### src/rtl/csr_pkg.sv
// Shared CSR encodings, mstatus/mie bit positions, trap causes and the
// trap sequencer state type.
package csr_pkg;

  localparam logic [3:0] MSTATUS  = 4'd0;
  localparam logic [3:0] MTVEC    = 4'd1;
  localparam logic [3:0] MIE      = 4'd2;
  localparam logic [3:0] MIP      = 4'd3;
  localparam logic [3:0] MEPC     = 4'd4;
  localparam logic [3:0] INSTRETH = 4'd5;
  localparam logic [3:0] INSTRET  = 4'd6;
  localparam logic [3:0] CYCLEH   = 4'd7;
  localparam logic [3:0] CYCLE    = 4'd8;

  localparam int MIE_BIT  = 3;
  localparam int MPIE_BIT = 7;
  localparam int MPP_LSB  = 11;
  localparam int MEIE_BIT = 11;
  localparam int MTIE_BIT = 7;

  localparam logic [31:0] CAUSE_MEI = 32'h8000_000B;
  localparam logic [31:0] CAUSE_MTI = 32'h8000_0007;

  typedef enum logic [2:0] {
    IDLE,
    DRAIN,
    SAVE_EPC,
    SAVE_STAT,
    REDIRECT,
    WFI,
    MRET_WR
  } trap_state_t;

endpackage

### src/rtl/irq_trap_ctrl_if.sv
// CSR-side bus of the trap sequencer: CSR state in, single write port and
// synchronized mip bits out.
interface irq_trap_ctrl_if #(parameter int XLEN = 32);
  logic [XLEN-1:0] mstatus_q;
  logic [XLEN-1:0] mie_q;
  logic [XLEN-1:0] mtvec_q;
  logic [XLEN-1:0] mepc_q;
  logic            csr_wr_en;
  logic [3:0]      csr_wr_addr;
  logic [XLEN-1:0] csr_wr_data;
  logic            mip_meip;
  logic            mip_mtip;

  modport master (
    input  mstatus_q, mie_q, mtvec_q, mepc_q,
    output csr_wr_en, csr_wr_addr, csr_wr_data, mip_meip, mip_mtip
  );

  modport slave (
    output mstatus_q, mie_q, mtvec_q, mepc_q,
    input  csr_wr_en, csr_wr_addr, csr_wr_data, mip_meip, mip_mtip
  );
endinterface

### src/rtl/irq_trap_ctrl_sync.sv
// Multi-flop synchronizer for an asynchronous level input.
module irq_sync #(
  parameter int STAGES = 2
) (
  input  logic clk,
  input  logic rst,
  input  logic d,
  output logic q
);
  logic [STAGES-1:0] sr;

  always_ff @(posedge clk or posedge rst) begin
    if (rst) sr <= '0;
    else     sr <= (sr << 1) | STAGES'(d);
  end

  assign q = sr[STAGES-1];
endmodule

### src/rtl/irq_trap_ctrl.sv
// Machine-mode interrupt/trap sequencer: decides trap entry, sequences the
// CSR writes for trap entry / MRET / WFI and redirects fetch.
//
// state     | meaning
// IDLE      | normal execution, watching for trap, MRET or WFI
// DRAIN     | trap pending, waiting for the pipeline to become flushable
// SAVE_EPC  | write mepc, flush, pulse trap_taken
// SAVE_STAT | write trap-entry mstatus, flush
// REDIRECT  | fetch from mtvec, flush
// WFI       | pipeline frozen until an enabled interrupt is pending
// MRET_WR   | write return mstatus, fetch from mepc, flush
module irq_trap_ctrl
  import csr_pkg::*;
#(
  parameter int SYNC_STAGES = 2,
  parameter int XLEN        = 32
) (
  input  logic            clk,
  input  logic            rst,
  input  logic            ext_irq,
  input  logic            tmr_irq,
  irq_trap_ctrl_if.master csr,
  input  logic [XLEN-1:0] commit_pc,
  input  logic            is_mret,
  input  logic            is_wfi,
  input  logic            pipe_stall,
  output logic            irq_flush,
  output logic            pc_sel,
  output logic [XLEN-1:0] pc_target,
  output logic            wfi_stall,
  output logic            trap_taken,
  output logic [XLEN-1:0] trap_cause
);
  localparam logic [XLEN-1:0] C_MEI = XLEN'(CAUSE_MEI);
  localparam logic [XLEN-1:0] C_MTI = XLEN'(CAUSE_MTI);

  trap_state_t     state, next;
  logic            meip, mtip, pend_e, pend_t, pend_any, take;
  logic [XLEN-1:0] epc_q;
  logic [XLEN-1:0] stat_trap, stat_mret;
  logic            unused_ok;

  irq_sync #(.STAGES(SYNC_STAGES)) u_sync_ext (.clk(clk), .rst(rst), .d(ext_irq), .q(meip));
  irq_sync #(.STAGES(SYNC_STAGES)) u_sync_tmr (.clk(clk), .rst(rst), .d(tmr_irq), .q(mtip));

  assign csr.mip_meip = meip;
  assign csr.mip_mtip = mtip;
  assign pend_e   = meip & csr.mie_q[MEIE_BIT];
  assign pend_t   = mtip & csr.mie_q[MTIE_BIT];
  assign pend_any = pend_e | pend_t;
  assign take     = csr.mstatus_q[MIE_BIT] & pend_any;
  assign unused_ok = ^{csr.mie_q, csr.mtvec_q[1:0]};

  always_comb begin
    stat_trap = csr.mstatus_q;
    stat_trap[MPIE_BIT]        = csr.mstatus_q[MIE_BIT];
    stat_trap[MIE_BIT]         = 1'b0;
    stat_trap[MPP_LSB +: 2]    = 2'b11;
    stat_mret = csr.mstatus_q;
    stat_mret[MIE_BIT]         = csr.mstatus_q[MPIE_BIT];
    stat_mret[MPIE_BIT]        = 1'b1;
    stat_mret[MPP_LSB +: 2]    = 2'b11;
  end

  always_comb begin
    next            = state;
    csr.csr_wr_en   = 1'b0;
    csr.csr_wr_addr = MSTATUS;
    csr.csr_wr_data = '0;
    irq_flush       = 1'b0;
    pc_sel          = 1'b0;
    pc_target       = '0;
    wfi_stall       = 1'b0;
    case (state)
      IDLE: begin
        if (is_mret)                 next = MRET_WR;
        else if (take && pipe_stall) next = DRAIN;
        else if (take)               next = SAVE_EPC;
        else if (is_wfi && !pend_any) next = WFI;
      end
      DRAIN: begin
        if (!pipe_stall) next = take ? SAVE_EPC : IDLE;
      end
      SAVE_EPC: begin
        csr.csr_wr_en   = 1'b1;
        csr.csr_wr_addr = MEPC;
        csr.csr_wr_data = epc_q;
        irq_flush       = 1'b1;
        next            = SAVE_STAT;
      end
      SAVE_STAT: begin
        csr.csr_wr_en   = 1'b1;
        csr.csr_wr_addr = MSTATUS;
        csr.csr_wr_data = stat_trap;
        irq_flush       = 1'b1;
        next            = REDIRECT;
      end
      REDIRECT: begin
        pc_sel    = 1'b1;
        pc_target = {csr.mtvec_q[XLEN-1:2], 2'b00};
        irq_flush = 1'b1;
        next      = IDLE;
      end
      WFI: begin
        wfi_stall = 1'b1;
        if (pend_any) next = csr.mstatus_q[MIE_BIT] ? SAVE_EPC : IDLE;
      end
      MRET_WR: begin
        csr.csr_wr_en   = 1'b1;
        csr.csr_wr_addr = MSTATUS;
        csr.csr_wr_data = stat_mret;
        pc_sel          = 1'b1;
        pc_target       = csr.mepc_q;
        irq_flush       = 1'b1;
        next            = IDLE;
      end
      default: next = IDLE;
    endcase
  end

  // epc holds commit_pc for a direct trap, or the PC after the WFI for a wake-up trap
  always_ff @(posedge clk or posedge rst) begin
    if (rst) begin
      state      <= IDLE;
      epc_q      <= '0;
      trap_cause <= '0;
      trap_taken <= 1'b0;
    end else begin
      state      <= next;
      trap_taken <= (next == SAVE_EPC);
      if (state == IDLE && next == WFI)
        epc_q <= commit_pc + XLEN'(4);
      else if (state != WFI && next == SAVE_EPC)
        epc_q <= commit_pc;
      if (next == SAVE_EPC)
        trap_cause <= pend_e ? C_MEI : C_MTI;
    end
  end
endmodule

### src/flat_wrapper.sv
// flat-port wrapper written by rule: the top's interface ports become plain ports
module irq_trap_ctrl_flat import csr_pkg::*;
#(
  parameter int SYNC_STAGES = 2,
  parameter int XLEN        = 32
)
  (clk, rst, ext_irq, tmr_irq, commit_pc, is_mret, is_wfi, pipe_stall, irq_flush, pc_sel, pc_target, wfi_stall, trap_taken, trap_cause, csr_mstatus_q, csr_mie_q, csr_mtvec_q, csr_mepc_q, csr_csr_wr_en, csr_csr_wr_addr, csr_csr_wr_data, csr_mip_meip, csr_mip_mtip);
  irq_trap_ctrl_if #(.XLEN(XLEN)) csr_i ();
  input  logic clk;
  input  logic rst;
  input  logic ext_irq;
  input  logic tmr_irq;
  input  logic [XLEN-1:0] commit_pc;
  input  logic is_mret;
  input  logic is_wfi;
  input  logic pipe_stall;
  output logic irq_flush;
  output logic pc_sel;
  output logic [XLEN-1:0] pc_target;
  output logic wfi_stall;
  output logic trap_taken;
  output logic [XLEN-1:0] trap_cause;
  input wire logic [$bits(csr_i.mstatus_q)-1:0] csr_mstatus_q;
  input wire logic [$bits(csr_i.mie_q)-1:0] csr_mie_q;
  input wire logic [$bits(csr_i.mtvec_q)-1:0] csr_mtvec_q;
  input wire logic [$bits(csr_i.mepc_q)-1:0] csr_mepc_q;
  output wire logic [$bits(csr_i.csr_wr_en)-1:0] csr_csr_wr_en;
  output wire logic [$bits(csr_i.csr_wr_addr)-1:0] csr_csr_wr_addr;
  output wire logic [$bits(csr_i.csr_wr_data)-1:0] csr_csr_wr_data;
  output wire logic [$bits(csr_i.mip_meip)-1:0] csr_mip_meip;
  output wire logic [$bits(csr_i.mip_mtip)-1:0] csr_mip_mtip;
  assign csr_i.mstatus_q = csr_mstatus_q;
  assign csr_i.mie_q = csr_mie_q;
  assign csr_i.mtvec_q = csr_mtvec_q;
  assign csr_i.mepc_q = csr_mepc_q;
  assign csr_csr_wr_en = csr_i.csr_wr_en;
  assign csr_csr_wr_addr = csr_i.csr_wr_addr;
  assign csr_csr_wr_data = csr_i.csr_wr_data;
  assign csr_mip_meip = csr_i.mip_meip;
  assign csr_mip_mtip = csr_i.mip_mtip;
  irq_trap_ctrl #(.SYNC_STAGES(SYNC_STAGES), .XLEN(XLEN)) u_core (.clk(clk), .rst(rst), .ext_irq(ext_irq), .tmr_irq(tmr_irq), .csr(csr_i), .commit_pc(commit_pc), .is_mret(is_mret), .is_wfi(is_wfi), .pipe_stall(pipe_stall), .irq_flush(irq_flush), .pc_sel(pc_sel), .pc_target(pc_target), .wfi_stall(wfi_stall), .trap_taken(trap_taken), .trap_cause(trap_cause));
endmodule
### config.mk
export PLATFORM = ihp-sg13g2
export DESIGN_NAME = irq_trap_ctrl_flat
export DESIGN_NICKNAME = d
export VERILOG_FILES = /design/src/rtl/csr_pkg.sv /design/src/rtl/irq_trap_ctrl_if.sv /design/src/rtl/irq_trap_ctrl_sync.sv /design/src/rtl/irq_trap_ctrl.sv /design/src/flat_wrapper.sv
export SDC_FILE = /design/constraint.sdc
export NUM_CORES = 1
export LEC_CHECK = 0
export BUFFER_PORTS_ARGS = -buffer_cell sg13g2_buf_2
export CORE_UTILIZATION = 46
export DETAILED_ROUTE_END_ITERATION = 10
export HOLD_SLACK_MARGIN = 0.1
export PLACE_DENSITY = 0.95
export SLEW_MARGIN = 20
export SYNTH_ARGS = -nofsm -noshare
export SYNTH_HDL_FRONTEND = slang
export SYNTH_SLANG_ARGS = --single-unit
### constraint.sdc
create_clock -name clk -period 2 [get_ports clk]
set_input_delay 0.2 -clock clk [delete_from_list [all_inputs] [get_ports clk]]
set_output_delay 0.2 -clock clk [all_outputs]
set_load 0.05 [all_outputs]
Word level (Yosys, flattened, before mapping)
Cells that the tools add are included.
{ "totals": {"wordCells": 51, "output_inout_bits": 107, "input_bits": 167, "regBits": 72} }
{ "classes": {"eq_ne": 9, "muxes": 19, "reduce_logical": 10, "bitwise": 6, "add_sub_neg": 1} }
{ "op_table": {"columns": ["cell", "n"], "rows": [
  ["$pmux W32 S3", 1],
  ["$mux W32", 2],
  ["$pmux W32 S2", 1],
  ["$add A32 B3 Y32 const B", 1],
  ["$mux W3", 7],
  ["$pmux W3 S5", 1],
  ["$eq A3 B3 Y1 const B", 4],
  ["$eq A3 B2 Y1 const B", 3],
  ["$logic_and A1 B1 Y1", 4],
  ["$mux W1", 4],
  ["$mux W2", 2],
  ["$mux W4", 1],
  ["$or A2 B1 Y2", 2],
  ["$reduce_or A4 Y1", 1],
  ["$and A1 B1 Y1", 3],
  ["$eq A3 B1 Y1 const B", 1],
  ["$logic_not A3 Y1", 1],
  ["$ne A3 B3 Y1 const B", 1],
  ["$reduce_or A3 Y1", 1],
  ["$reduce_bool A2 Y1", 1],
  ["$reduce_or A2 Y1", 1],
  ["$logic_not A1 Y1", 1],
  ["$or A1 B1 Y1", 1]
]} }

Logic depth before layout (Yosys ltp)
Gate-level depths: netlist (run 1).
{ "depth": {"word_depth": 13, "depth_mapped": 9} }

Hierarchy
A second synthesis (run 1) with hierarchy kept.
{ "hier_totals": {"hier_cells": 415, "hier_area_um2": 5723.3} }
{ "modules_own_cells": {"columns": ["mod", "area_per_inst_um2", "n_inst", "cells_each"], "rows": [
  ["irq_trap_ctrl", 5512.9, 1, 409],
  ["irq_sync", 105.2, 2, 3]
]} }

Worst setup path after synthesis (run 1)
OpenSTA, ideal clock, no wires.
{ "synth_path": {"path_kind": "reg2reg", "startpoint": "register u_core.state[2]", "endpoint": "register u_core.epc_q[11]", "slack_ns": 0.509, "arrival_time_ns": 1.370, "path_stages_with_launch": 8, "setup_time_ns": 0.122, "synth_period_minus_slack_ns": 1.491, "path_cell_list": "dfrbpq_1 buf_4 nand2_1 nor2_1 nor4_2 nor2_2 buf_4 mux2_1"} }
{ "synth_via": {"elab_chain_cells": 8} }
{ "synth_lines": {"columns": ["item", "line_no", "text"], "rows": [
  ["start, declared", "irq_trap_ctrl.sv:37", "trap_state_t state, next;"],
  ["start signal, assigned", "irq_trap_ctrl.sv:129", "state <= next;"],
  ["$mux W3", "irq_trap_ctrl.sv:79", "else if (is_wfi && !pend_any) next = WFI;"],
  ["$mux W3", "irq_trap_ctrl.sv:78", "else if (take) next = SAVE_EPC;"],
  ["$mux W3", "irq_trap_ctrl.sv:77", "else if (take && pipe_stall) next = DRAIN;"],
  ["$mux W3", "irq_trap_ctrl.sv:76", "if (is_mret) next = MRET_WR;"],
  ["$pmux W3 S5", "irq_trap_ctrl.sv:74", "case (state)"],
  ["$eq A3 B3 Y1 or $eq A3 B2 Y1 (tied branches)", "irq_trap_ctrl.sv:131, irq_trap_ctrl.sv:133", null],
  ["$logic_and A1 B1 Y1 (on tied branches)", "irq_trap_ctrl.sv:131, irq_trap_ctrl.sv:133", null],
  ["$mux W32 or $reduce_bool A2 Y1 (tied branches)", null, null],
  ["end signal, assigned", "irq_trap_ctrl.sv:132", "epc_q <= commit_pc + XLEN'(4);"],
  ["end signal, assigned", "irq_trap_ctrl.sv:134", "epc_q <= commit_pc;"],
  ["end, declared", "irq_trap_ctrl.sv:39", "logic [XLEN-1:0] epc_q;"]
]} }
Parallel ways exist; a longest one is shown, timed or not.
A chain may end at the register's enable or synchronous reset.

Worst setup path in the final report (run 1)
{ "layout_path": {"startpoint": "register u_core.state[1]", "endpoint": "output csr_csr_wr_data[25]"} }
{ "layout_via": {"elab_chain_cells": 2} }
{ "layout_lines": {"columns": ["item", "line_no", "text"], "rows": [
  ["$eq A3 B3 Y1 or $eq A3 B2 Y1 (tied branches)", "irq_trap_ctrl.sv:74", null],
  ["$pmux W32 S3 (*)", "irq_trap_ctrl.sv:74", null],
  ["end, declared", "flat_wrapper.sv:29", "output wire logic [$bits(csr_i.csr_wr_data)-1:0] csr_csr_wr_data;"]
]} }
Every way passes the cells marked *; elsewhere a longest branch is shown, timed or not.

==> results of run 1 <==
## logic make-up after synthesis
family / count (synthesis) / synth area share, %
mux: 34 / 10.7
xor+xnor: 29 / 7.33
other cells: 1 / 0.126
buf+inv: 91 / 11.1
compound gates: 72 / 12.5
flops: 43 / 36.7
simple gates: 141 / 21.5
## worst paths after layout
path,to,slack (ps),cells after the start
max,csr_csr_wr_data[25],200,8
min,u_core.epc_q[1],160,2
max reg2reg,u_core.epc_q[29],300,9
min reg2reg,u_core.u_sync_ext.sr[1],200,0
max in group asynchronous,u_core.epc_q[5],1210,4
min in group asynchronous,u_core.epc_q[26],270,2
## placed cells by master (no fill, tap or decap), drive strengths merged
cell type	n
o21ai	3
dfrbpq	43
a21o	2
buf	259
nor3	4
or2	3
inv	42
a221oi	1
nor4	1
and4	5
nand2	79
and3	7
xor2	5
tielo	30
a22oi	30
nand4	11
a21oi	36
xnor2	24
dlygate4sd3	2
nor2b	2
nor2	7
and2	4
mux2	34
nand3b	2
nand3	13
nand2b	3
## through the flow
stage	utilization [%]	setup WS [ps]	area (um^2)	hold WS, ps	power, mW
after floorplan	-	509	5960	184	4.06
after global placement	63.2	333	7710	185	4.80
after detailed placement	63.2	257	7710	184	4.93
after CTS	64.7	91.2	7900	149	5.29
after global routing	64.8	35.2	7910	133	5.57
final	64.8	201	7910	160	5.29
## power groups by stage
stage                     logic, mW  registers, mW  clock network (mW)
after floorplan                2.21           1.85                   0
after global placement         2.93           1.87                   0
after detailed placement       3.04           1.89                   0
after CTS                      3.05           1.87               0.372
after global routing           3.25           1.90               0.408
final                          3.06           1.87               0.366
## final cells by class
| cell class | count | share of cell area [%] |
|---|---|---|
| clock buffers | 9 | 1.65 |
| inverters | 37 | 2.55 |
| tie cells | 30 | 2.75 |
| flip-flops and latches | 43 | 26.6 |
| clock inverters | 5 | 0.344 |
| multi-input cells | 276 | 37.9 |
| repair buffers | 252 | 28.2 |
## per-layer routing
layer   GRT usage, %  wire length [um]  up-vias  part of all wire [%]
Metal3          15.1              7230       93                    42
Metal5             0                 0        -                     0
Metal1             -                 -     1843                     -
Metal4             0               469        0                   2.7
Metal2          28.2              9430     1563                    55
## what timing repair did
action | 4_1_cts | 5_1_grt
resized for setup | 0 | 2
setup buffers | 0 | 0
setup endpoints to repair | 0 | 8
hold endpoints to repair | 2 | 0
hold buffers | 2 | 0
## worst register-to-register path: cells and delay by family (launching register included)
kind	cells	stage delay (ps)
compound gates	2	210
mux	1	220
buf+inv	3	500
simple gates	3	400
flops	1	250
## sequential cells by signal (all words and copies together) (netlist names)
register and count:
u_core.trap_cause 3, u_core.state 3, u_core.u_sync_tmr.sr 2, u_core.u_sync_ext.sr 2, u_core.trap_taken 1, u_core.epc_q 32
==> impl_metrics.py, run 1 <==
metrics = {
    "grt": {
        "grt_pass1_wl_mm": 25.3,
        "grt_max_degree": 9,
        "grt_remaining_overflow": 0,
        "antenna_found_initial": 0,
        "grt_pass1_vias": 3452,
        "track_usage_pct": 10.4,
    },
    "yosys": {
        "synth_cell_types": 32,
        "synth_ff_type": "dfrbpq_1",
        "syn_area_um2": 5750,
        "syn_avg_cell_area_um2": 14.0,
        "synth_cells": 411,
        "ys_warn_count": 1,
        "seq_area_frac_synth_pct": 36.7,
        "netlist.area_leader.share_pct": 36.7,
        "synth_area_leaders": "dfrbpq_1 (37%), mux2_1 (11%), nand2_1 (9.9%)",
        "synth_common_cells": "nand2_1 (78), buf_1 (48), dfrbpq_1 (43)",
        "yosysTopAreaCell": "dfrbpq_1",
        "synth-seq-cells": 43,
        "yosysMostFrequentCell": "nand2_1",
    },
    "placed_design": {
        "gp_congestion": 0.555,
        "dp_hpwl_mm": 14.9,
        "io_buffers": 209,
        "dp_cells": 636,
    },
    "finish": {
        "fin_cells": 652,
        "nNetsFinal": 816,
        "multiInputGateArea_um2": 3000,
        "n_antenna_cell": 0,
        "layout-drive-gt1-share_pct": 34.8,
        "fill_cells": 649,
        "area_delta_synth_final_pct": 37.7,
        "regArea_um2": 2110,
    },
    "setup_path": {
        "crit_path_end_kind": "output port",
        "slowest_delay_ps": 270,
        "path_delay_family": "buffers and inverters",
        "cpMostUsedCell": "buf_1",
        "worst-path-buf-inv": 5,
        "critPathArrivalTime_ps": 1600,
        "startpoint": "u_core.state[1]",
        "cp_max_fo": 8,
        "reg2reg_from": "u_core.state[0]",
        "cp.required_ps": 1800,
        "crit_type": "flop to output port",
        "path_cells": "buf_1 > nand2_1 > nor2_1 > buf_1 > buf_1 > a22oi_1 > inv_1 > buf_2",
        "cp-start-kind": "flop",
        "slowest_stage": "dfrbpq_1",
    },
    "run_status": {
        "status": "completed",
    },
    "cts": {
        "numCtsBuffers": 9,
        "path_clk_slew_ps": 50,
        "cts_tree": "built",
        "htree_levels": 3,
        "clk_path_buf_depth": 2,
        "clock_latency_ps": 230,
        "cts_root_buf": "buf_4",
        "cts.sinks": 43,
    },
    "power": {
        "comb_power_share_pct": 57.8,
        "swShare_pct": 44.4,
        "seqPwrFrac_pct": 35.3,
        "p_clk_share_pct": 6.9,
        "switching_power_mw": 2.35,
        "vdd_drop_max_uv": 17000,
        "intPower_mw": 2.94,
        "p_leak_nw": 318,
        "powerDensity_nw_per_um2": 669,
    },
    "sta": {
        "tns_ps": 0,
        "setup_viol": 0,
        "period_share_pct": 90.0,
        "finalHoldViolations": 0,
        "drv_fanout": 0,
        "finClkSkew_ps": 3.05,
        "period_minus_slack_ps": 1800,
        "rsz0062_at_grt": "false",
        "slew_viol_final": 0,
        "tightest_slew_ps": 315,
        "slew_headroom_pct": 87.5,
        "fmax_mhz": 556,
    },
    "floorplanning": {
        "die_h_um": 147,
        "start_util_pct": 47.1,
        "die_x_um": 147,
        "nWellTaps": 0,
        "fp.coreArea_um2": 12200,
        "io_pins": 274,
        "rows": 29,
        "dieArea_um2": 21500,
    },
    "route": {
        "ant_nets": 0,
        "wirelength_mm": 17.1,
        "wire_per_inst_um": 26.3,
        "via_count": 3499,
        "drt-pass1-iter-count": 4,
        "drt_iter0_markers": 259,
        "drc": 0,
        "vias_per_cell": 5.37,
    },
    "job": {
        "maxCapViolations": 0,
    },
    "hold_path": {
        "hold_path.class": "input port to flop",
        "min_from": "commit_pc[1]",
    },
}
(Power assumes the default switching activity.)
==> run 2, diff against run 1 <==
- ABC_AREA: unset -> 1
==> impl_metrics.py, run 2 <==
metrics = {
    "run_status": {
        "status": "complete, but fails checks",
        "violations": "setup timing",
    },
    "yosys": {
        "synth-compound-area-share_pct": 16.7,
        "muxShareOfSynthArea_pct": 0,
        "synth_cell_types": 21,
        "netlist.area_leader.share_pct": 37.7,
        "ys_warn_count": 1,
        "yosysMostFrequentCell": "inv_1",
        "synth_common_cells": "inv_1 (97), o21ai_1 (96), nand2_1 (95)",
        "seq_area_frac_synth_pct": 37.7,
        "synth-seq-cells": 43,
        "synth_comb_area_leader": "simple AND/OR/NAND/NOR gates",
        "syn_avg_cell_area_um2": 11.4,
        "synth_area_leaders": "dfrbpq_1 (38%), o21ai_1 (16%), nand2_1 (12%)",
        "syn_area_um2": 5590,
        "synth_ff_type": "dfrbpq_1",
        "synth-simple-area-share_pct": 28.7,
        "synth_cells": 489,
        "synth-xor-area-share_pct": 0.260,
        "yosysTopAreaCell": "dfrbpq_1",
    },
    "cts": {
        "path_clk_slew_ps": 50,
        "clock_latency_ps": 230,
        "htree_levels": 3,
        "cts.sinks": 43,
        "clk_path_buf_depth": 2,
        "cts_root_buf": "buf_4",
        "numCtsBuffers": 9,
        "cts_tree": "built",
    },
    "sta": {
        "finalHoldViolations": 0,
        "setup_viol": 18,
        "layout_setup_ws_ps": -867,
        "fmax_mhz": 349,
        "tightest_slew_ps": 233,
        "rsz0062_at_grt": "true",
        "slew_viol_final": 0,
        "period_share_pct": 143,
        "finClkSkew_ps": 7.66,
        "worst_hold_slack_ps": 165,
        "slew_headroom_pct": 90.7,
        "period_minus_slack_ps": 2870,
        "tns_ps": -9750,
        "drv_fanout": 0,
    },
    "floorplanning": {
        "rows": 28,
        "nWellTaps": 0,
        "die_h_um": 145,
        "dieArea_um2": 21100,
        "io_pins": 274,
        "die_x_um": 145,
        "start_util_pct": 48.1,
        "fp.coreArea_um2": 11600,
    },
    "finish": {
        "regMostFlops": "u_core.epc_q",
        "layout-drive-gt1-share_pct": 35.2,
        "area_delta_synth_final_pct": 52.4,
        "n_antenna_cell": 0,
        "final_common_cell": "buf_2",
        "stdcell_area_um2": 8520,
        "largest_reg_flops": 32,
        "nNetsFinal": 952,
        "final_cell_mix": "buf_2 (217), inv_1 (99), o21ai_1 (96), nand2_1 (87), buf_1 (77)",
        "reg_top3": "u_core.epc_q x32, u_core.state x3, u_core.trap_cause x3",
    },
    "grt": {
        "track_usage_pct": 12.2,
        "grt_pass1_vias": 4144,
        "grt_max_degree": 9,
        "antenna_found_initial": 0,
        "grt_pass1_wl_mm": 29.4,
        "grt_remaining_overflow": 0,
    },
    "setup_path": {
        "cp-start-kind": "flop",
        "r2r_cells": 21,
        "path_cells": "nand3_1 > nor2_2 > nor3_2 > nor2b_2 > nor3_2 > nand4_1 > nor3_2 > nand4_1 > buf_2 > nor3_2 > nand4_1 > nor3_2 > nand4_1 > nor3_2 > nand4_1 > buf_2 > nor2_2 > nand2_2 > nor2_2 > nor2_1 > o21ai_1",
        "path_delay_family": "simple AND/OR/NAND/NOR gates",
        "crit_path_end_kind": "flop",
        "crit_type": "flop to flop",
        "cp.required_ps": 2100,
        "worst-path-buf-inv": 2,
        "cp_max_fo": 6,
        "slowest_stage": "dfrbpq_2",
        "critPathArrivalTime_ps": 2970,
        "r2r_end": "u_core.epc_q[29]",
        "reg2reg_from": "u_core.state[0]",
        "r2r_slack_ps": -870,
        "cpMostUsedCell": "nor3_2",
        "slowest_delay_ps": 230,
    },
    "placed_design": {
        "postPlaceCellArea_um2": 7870,
        "dp_hpwl_mm": 15.5,
        "gp_congestion": 0.634,
        "io_buffers": 209,
    },
    "route": {
        "ant_nets": 0,
        "drc": 0,
        "drt_iter0_markers": 388,
        "vias_per_cell": 5.28,
        "wl_metal2_mm": 10.3,
        "wirelength_mm": 19.5,
        "drt-pass1-iter-count": 4,
        "via_count": 4175,
        "wl_metal3_mm": 8.17,
        "wl_metal4_mm": 1.03,
        "wire_per_inst_um": 24.7,
    },
    "power": {
        "powerDensity_nw_per_um2": 644,
        "vdd_drop_max_uv": 11900,
        "p_leak_nw": 265,
    },
    "hold_path": {
        "min_from": "commit_pc[1]",
        "holdPathEnd": "u_core.epc_q[1]",
        "hold_path.class": "input port to flop",
        "min_path_cells": 3,
    },
    "job": {
        "maxCapViolations": 0,
    },
}
[run 2: changes by cell type in the layout (fill, tap and decap cells not counted), sizes merged, moves of 16 or more]
cell / previous run / this run
nand2: 79 / 99
mux2: 34 / 0
a22oi: 30 / 0
xnor2: 24 / 1
nor2: 7 / 23
o21ai: 3 / 96
buf: 259 / 316
nand3: 13 / 32
inv: 42 / 105
a21oi: 36 / 4
[run 2: cell families after synthesis]
family                    Yosys count
other                               1
AOI/OAI and AO/OA                 102
xor gates and xnor gates            1
DFF                                43
buffers and inverters             151
and+or+nand+nor                   191
[run 2: power by group]
| group | switching (mW) | internal (mW) | total, mW |
|---|---|---|---|
| clock network | 0.211 | 0.184 | 0.396 |
| logic | 2.22 | 1.08 | 3.31 |
| registers | 0.0855 | 1.70 | 1.78 |
[run 2: tightest hold or removal path: cells and delay by family]
| kind | cells | cell delay (ps) |
|---|---|---|
| buffers and inverters | 1 | 60 |
| AO/OA/AOI/OAI | 1 | 50 |
| AND/OR/NAND/NOR | 1 | 40 |
[run 2: cell type report]
class,instances,area (um^2)
Multi-Input combinational cell,294,2630
Clock inverter,5,27.2
Clock buffer,11,145
Timing Repair Buffer,307,2830
Tie cell,30,218
Sequential cell,43,2110
Inverter,100,559
Fill cell,533,3110
[run 2: through the flow]
step / setup slack [ps] / std cells / util [%] / power [mW]
finish: -867 / 790 / 73.3 / 5.49
global route: -1020 / 790 / 73.3 / 5.74
CTS: -618 / 819 / 74.1 / 5.34
detailed placement: -795 / 748 / 67.7 / 4.72
global placement: -459 / 748 / 67.7 / 4.62
floorplan: -899 / 518 / - / 3.76
[run 2: worst max-delay path by stage]
stage	start	endpoint	slack [ps]	cells past startpoint
detailed placement	csr_mie_q[11]	u_core.epc_q[31]	-790	23
global route	u_core.state[0]	u_core.epc_q[27]	-1020	22
CTS	u_core.state[0]	u_core.epc_q[29]	-620	21
global placement	csr_mie_q[7]	u_core.epc_q[31]	-460	22
finish	u_core.state[0]	u_core.epc_q[29]	-870	21
floorplan	u_core.state[1]	u_core.epc_q[31]	-900	21
[run 2: timing repair]
item | 4_1_cts | 5_1_grt
setup buffers | 57 | 10
pin swaps | 4 | 11
hold buffers | 2 | 0
gates resized for setup | 35 | 20
setup endpoints to repair | 16 | 33
endpoints found under the hold margin | 2 | 0
[run 2: per-layer routing]
layer / vias to the layer above / track usage, % / share of wire, %
Metal5: - / 0 / 0.097
Metal4: 3 / 0.327 / 5.3
Metal3: 179 / 17.8 / 42
Metal2: 1897 / 32.7 / 53
Metal1: 2096 / - / -
==> run 3, diff against run 2 <==
- SETUP_SLACK_MARGIN: unset -> 0.1
==> impl_metrics.py, run 3 (synthesis results as in run 2) <==
metrics = {
    "run_status": {
        "status": "complete, but fails checks",
        "violations": "setup timing",
    },
    "route": {
        "wl_metal2_mm": 10.9,
        "wire_per_inst_um": 26.3,
        "drc": 0,
        "wl_metal3_mm": 8.99,
        "ant_nets": 0,
        "wl_metal4_mm": 2.73,
        "wirelength_mm": 22.6,
        "via_count": 4849,
        "vias_per_cell": 5.65,
        "drt_iter0_markers": 433,
        "drt-pass1-iter-count": 5,
    },
    "placed_design": {
        "postPlaceCellArea_um2": 7920,
        "io_buffers": 209,
        "dp_slack_ps": -630,
        "dp_hpwl_mm": 15.9,
        "gp_congestion": 0.638,
    },
    "floorplanning": {
        "fp.coreArea_um2": 11600,
        "io_pins": 274,
        "die_h_um": 145,
        "start_util_pct": 48.1,
        "nWellTaps": 0,
        "dieArea_um2": 21100,
        "die_x_um": 145,
        "rows": 28,
    },
    "sta": {
        "tightest_slew_ps": 250,
        "setup_viol": 25,
        "slew_viol_final": 0,
        "finalHoldViolations": 0,
        "fmax_mhz": 314,
        "rsz0062_at_grt": "true",
        "period_share_pct": 159,
        "finClkSkew_ps": 9.97,
        "layout_setup_ws_ps": -1190,
        "worst_hold_slack_ps": 145,
        "period_minus_slack_ps": 3190,
        "slew_headroom_pct": 90.0,
        "drv_fanout": 0,
    },
    "finish": {
        "stdcell_area_um2": 9150,
        "reg_top3": "u_core.epc_q x32, u_core.state x3, u_core.trap_cause x3",
        "final_cell_mix": "buf_2 (235), buf_1 (125), inv_1 (96), o21ai_1 (96), nand2_1 (82)",
        "regMostFlops": "u_core.epc_q",
        "layout-drive-gt1-share_pct": 36.5,
        "largest_reg_flops": 32,
        "nNetsFinal": 1020,
        "n_antenna_cell": 0,
        "final_common_cell": "buf_2",
        "fin_util_pct": 78.6,
        "area_delta_synth_final_pct": 63.6,
    },
    "setup_path": {
        "critPathArrivalTime_ps": 3280,
        "cp-start-kind": "flop",
        "cp_max_fo": 3,
        "cp.required_ps": 2090,
        "crit_type": "flop to flop",
        "slowest_stage": "nand4_1",
        "crit_path_end_kind": "flop",
        "slowest_delay_ps": 230,
        "reg2reg_from": "u_core.state[1]",
        "startpoint": "u_core.state[1]",
        "cpMostUsedCell": "buf_1",
        "r2r_slack_ps": -1190,
    },
    "grt": {
        "grt_remaining_overflow": 0,
        "antenna_found_initial": 0,
        "grt_max_degree": 9,
        "grt_pass1_vias": 4186,
        "track_usage_pct": 13.0,
        "grt_pass1_wl_mm": 30.9,
    },
    "hold_path": {
        "hold_path.class": "input port to flop",
        "min_from": "commit_pc[1]",
    },
    "cts": {
        "cts.sinks": 43,
        "numCtsBuffers": 9,
        "htree_levels": 3,
        "cts_tree": "built",
        "clock_latency_ps": 240,
        "path_clk_slew_ps": 60,
        "clk_path_buf_depth": 2,
        "cts_root_buf": "buf_4",
    },
    "power": {
        "vdd_drop_max_uv": 7920,
        "powerDensity_nw_per_um2": 586,
        "p_total_mw": 5.36,
        "p_leak_nw": 242,
    },
    "job": {
        "maxCapViolations": 0,
    },
}
[run 3: worst paths after layout]
path                                           endpoint  cells past startpoint
min in group asynchronous              u_core.epc_q[14]                      2
worst max-delay path                   u_core.epc_q[21]                     26
max in group asynchronous               u_core.epc_q[8]                      4
worst min register to register  u_core.u_sync_tmr.sr[1]                      0
worst min-delay path                    u_core.epc_q[1]                      3
worst max register to register         u_core.epc_q[21]                     26
[run 3: through the flow]
stage | instances | setup TNS, ps
global route | 858 | -26380
floorplan | 518 | -8600
detailed placement | 750 | -5220
CTS | 838 | -9780
finish | 858 | -23050
global placement | 750 | -3490
[run 3: what timing repair did]
action / in CTS / in global routing
hold endpoints to repair: 2 / 0
pin swaps: 8 / 22
gates resized for setup: 23 / 55
endpoints found under the setup margin: 21 / 35
setup buffers: 70 / 20
hold buffers: 2 / 0
[run 3: power breakdown]
| group | internal (mW) | switching (mW) |
|---|---|---|
| Sequential | 1.70 | 0.0930 |
| Clock | 0.185 | 0.223 |
| Combinational | 0.928 | 2.23 |
| Total | 2.81 | 2.55 |
[run 3: per-layer routing]
layer	GRT usage, %	vias to the layer above	part of all wire, %
Metal5	0	-	0.044
Metal3	17.7	420	40
Metal4	1.20	4	12
Metal2	35.6	2192	48
Metal1	-	2233	-
[run 3: critical path, delay by kind of cell, from the launching register on]
family | cells | cell delay, ps
flip-flops | 1 | 210
AO/OA/AOI/OAI | 1 | 80
AND/OR/NAND/NOR | 14 | 1890
buffers and inverters | 11 | 840
[run 3: final cells by class]
class,count,area (um^2)
Inverter,100,564
Tie cell,30,218
Clock inverter,5,27.2
Fill cell,459,2490
Clock buffer,11,145
Sequential cell,43,2110
Timing Repair Buffer,375,3410
Multi-Input combinational cell,294,2670
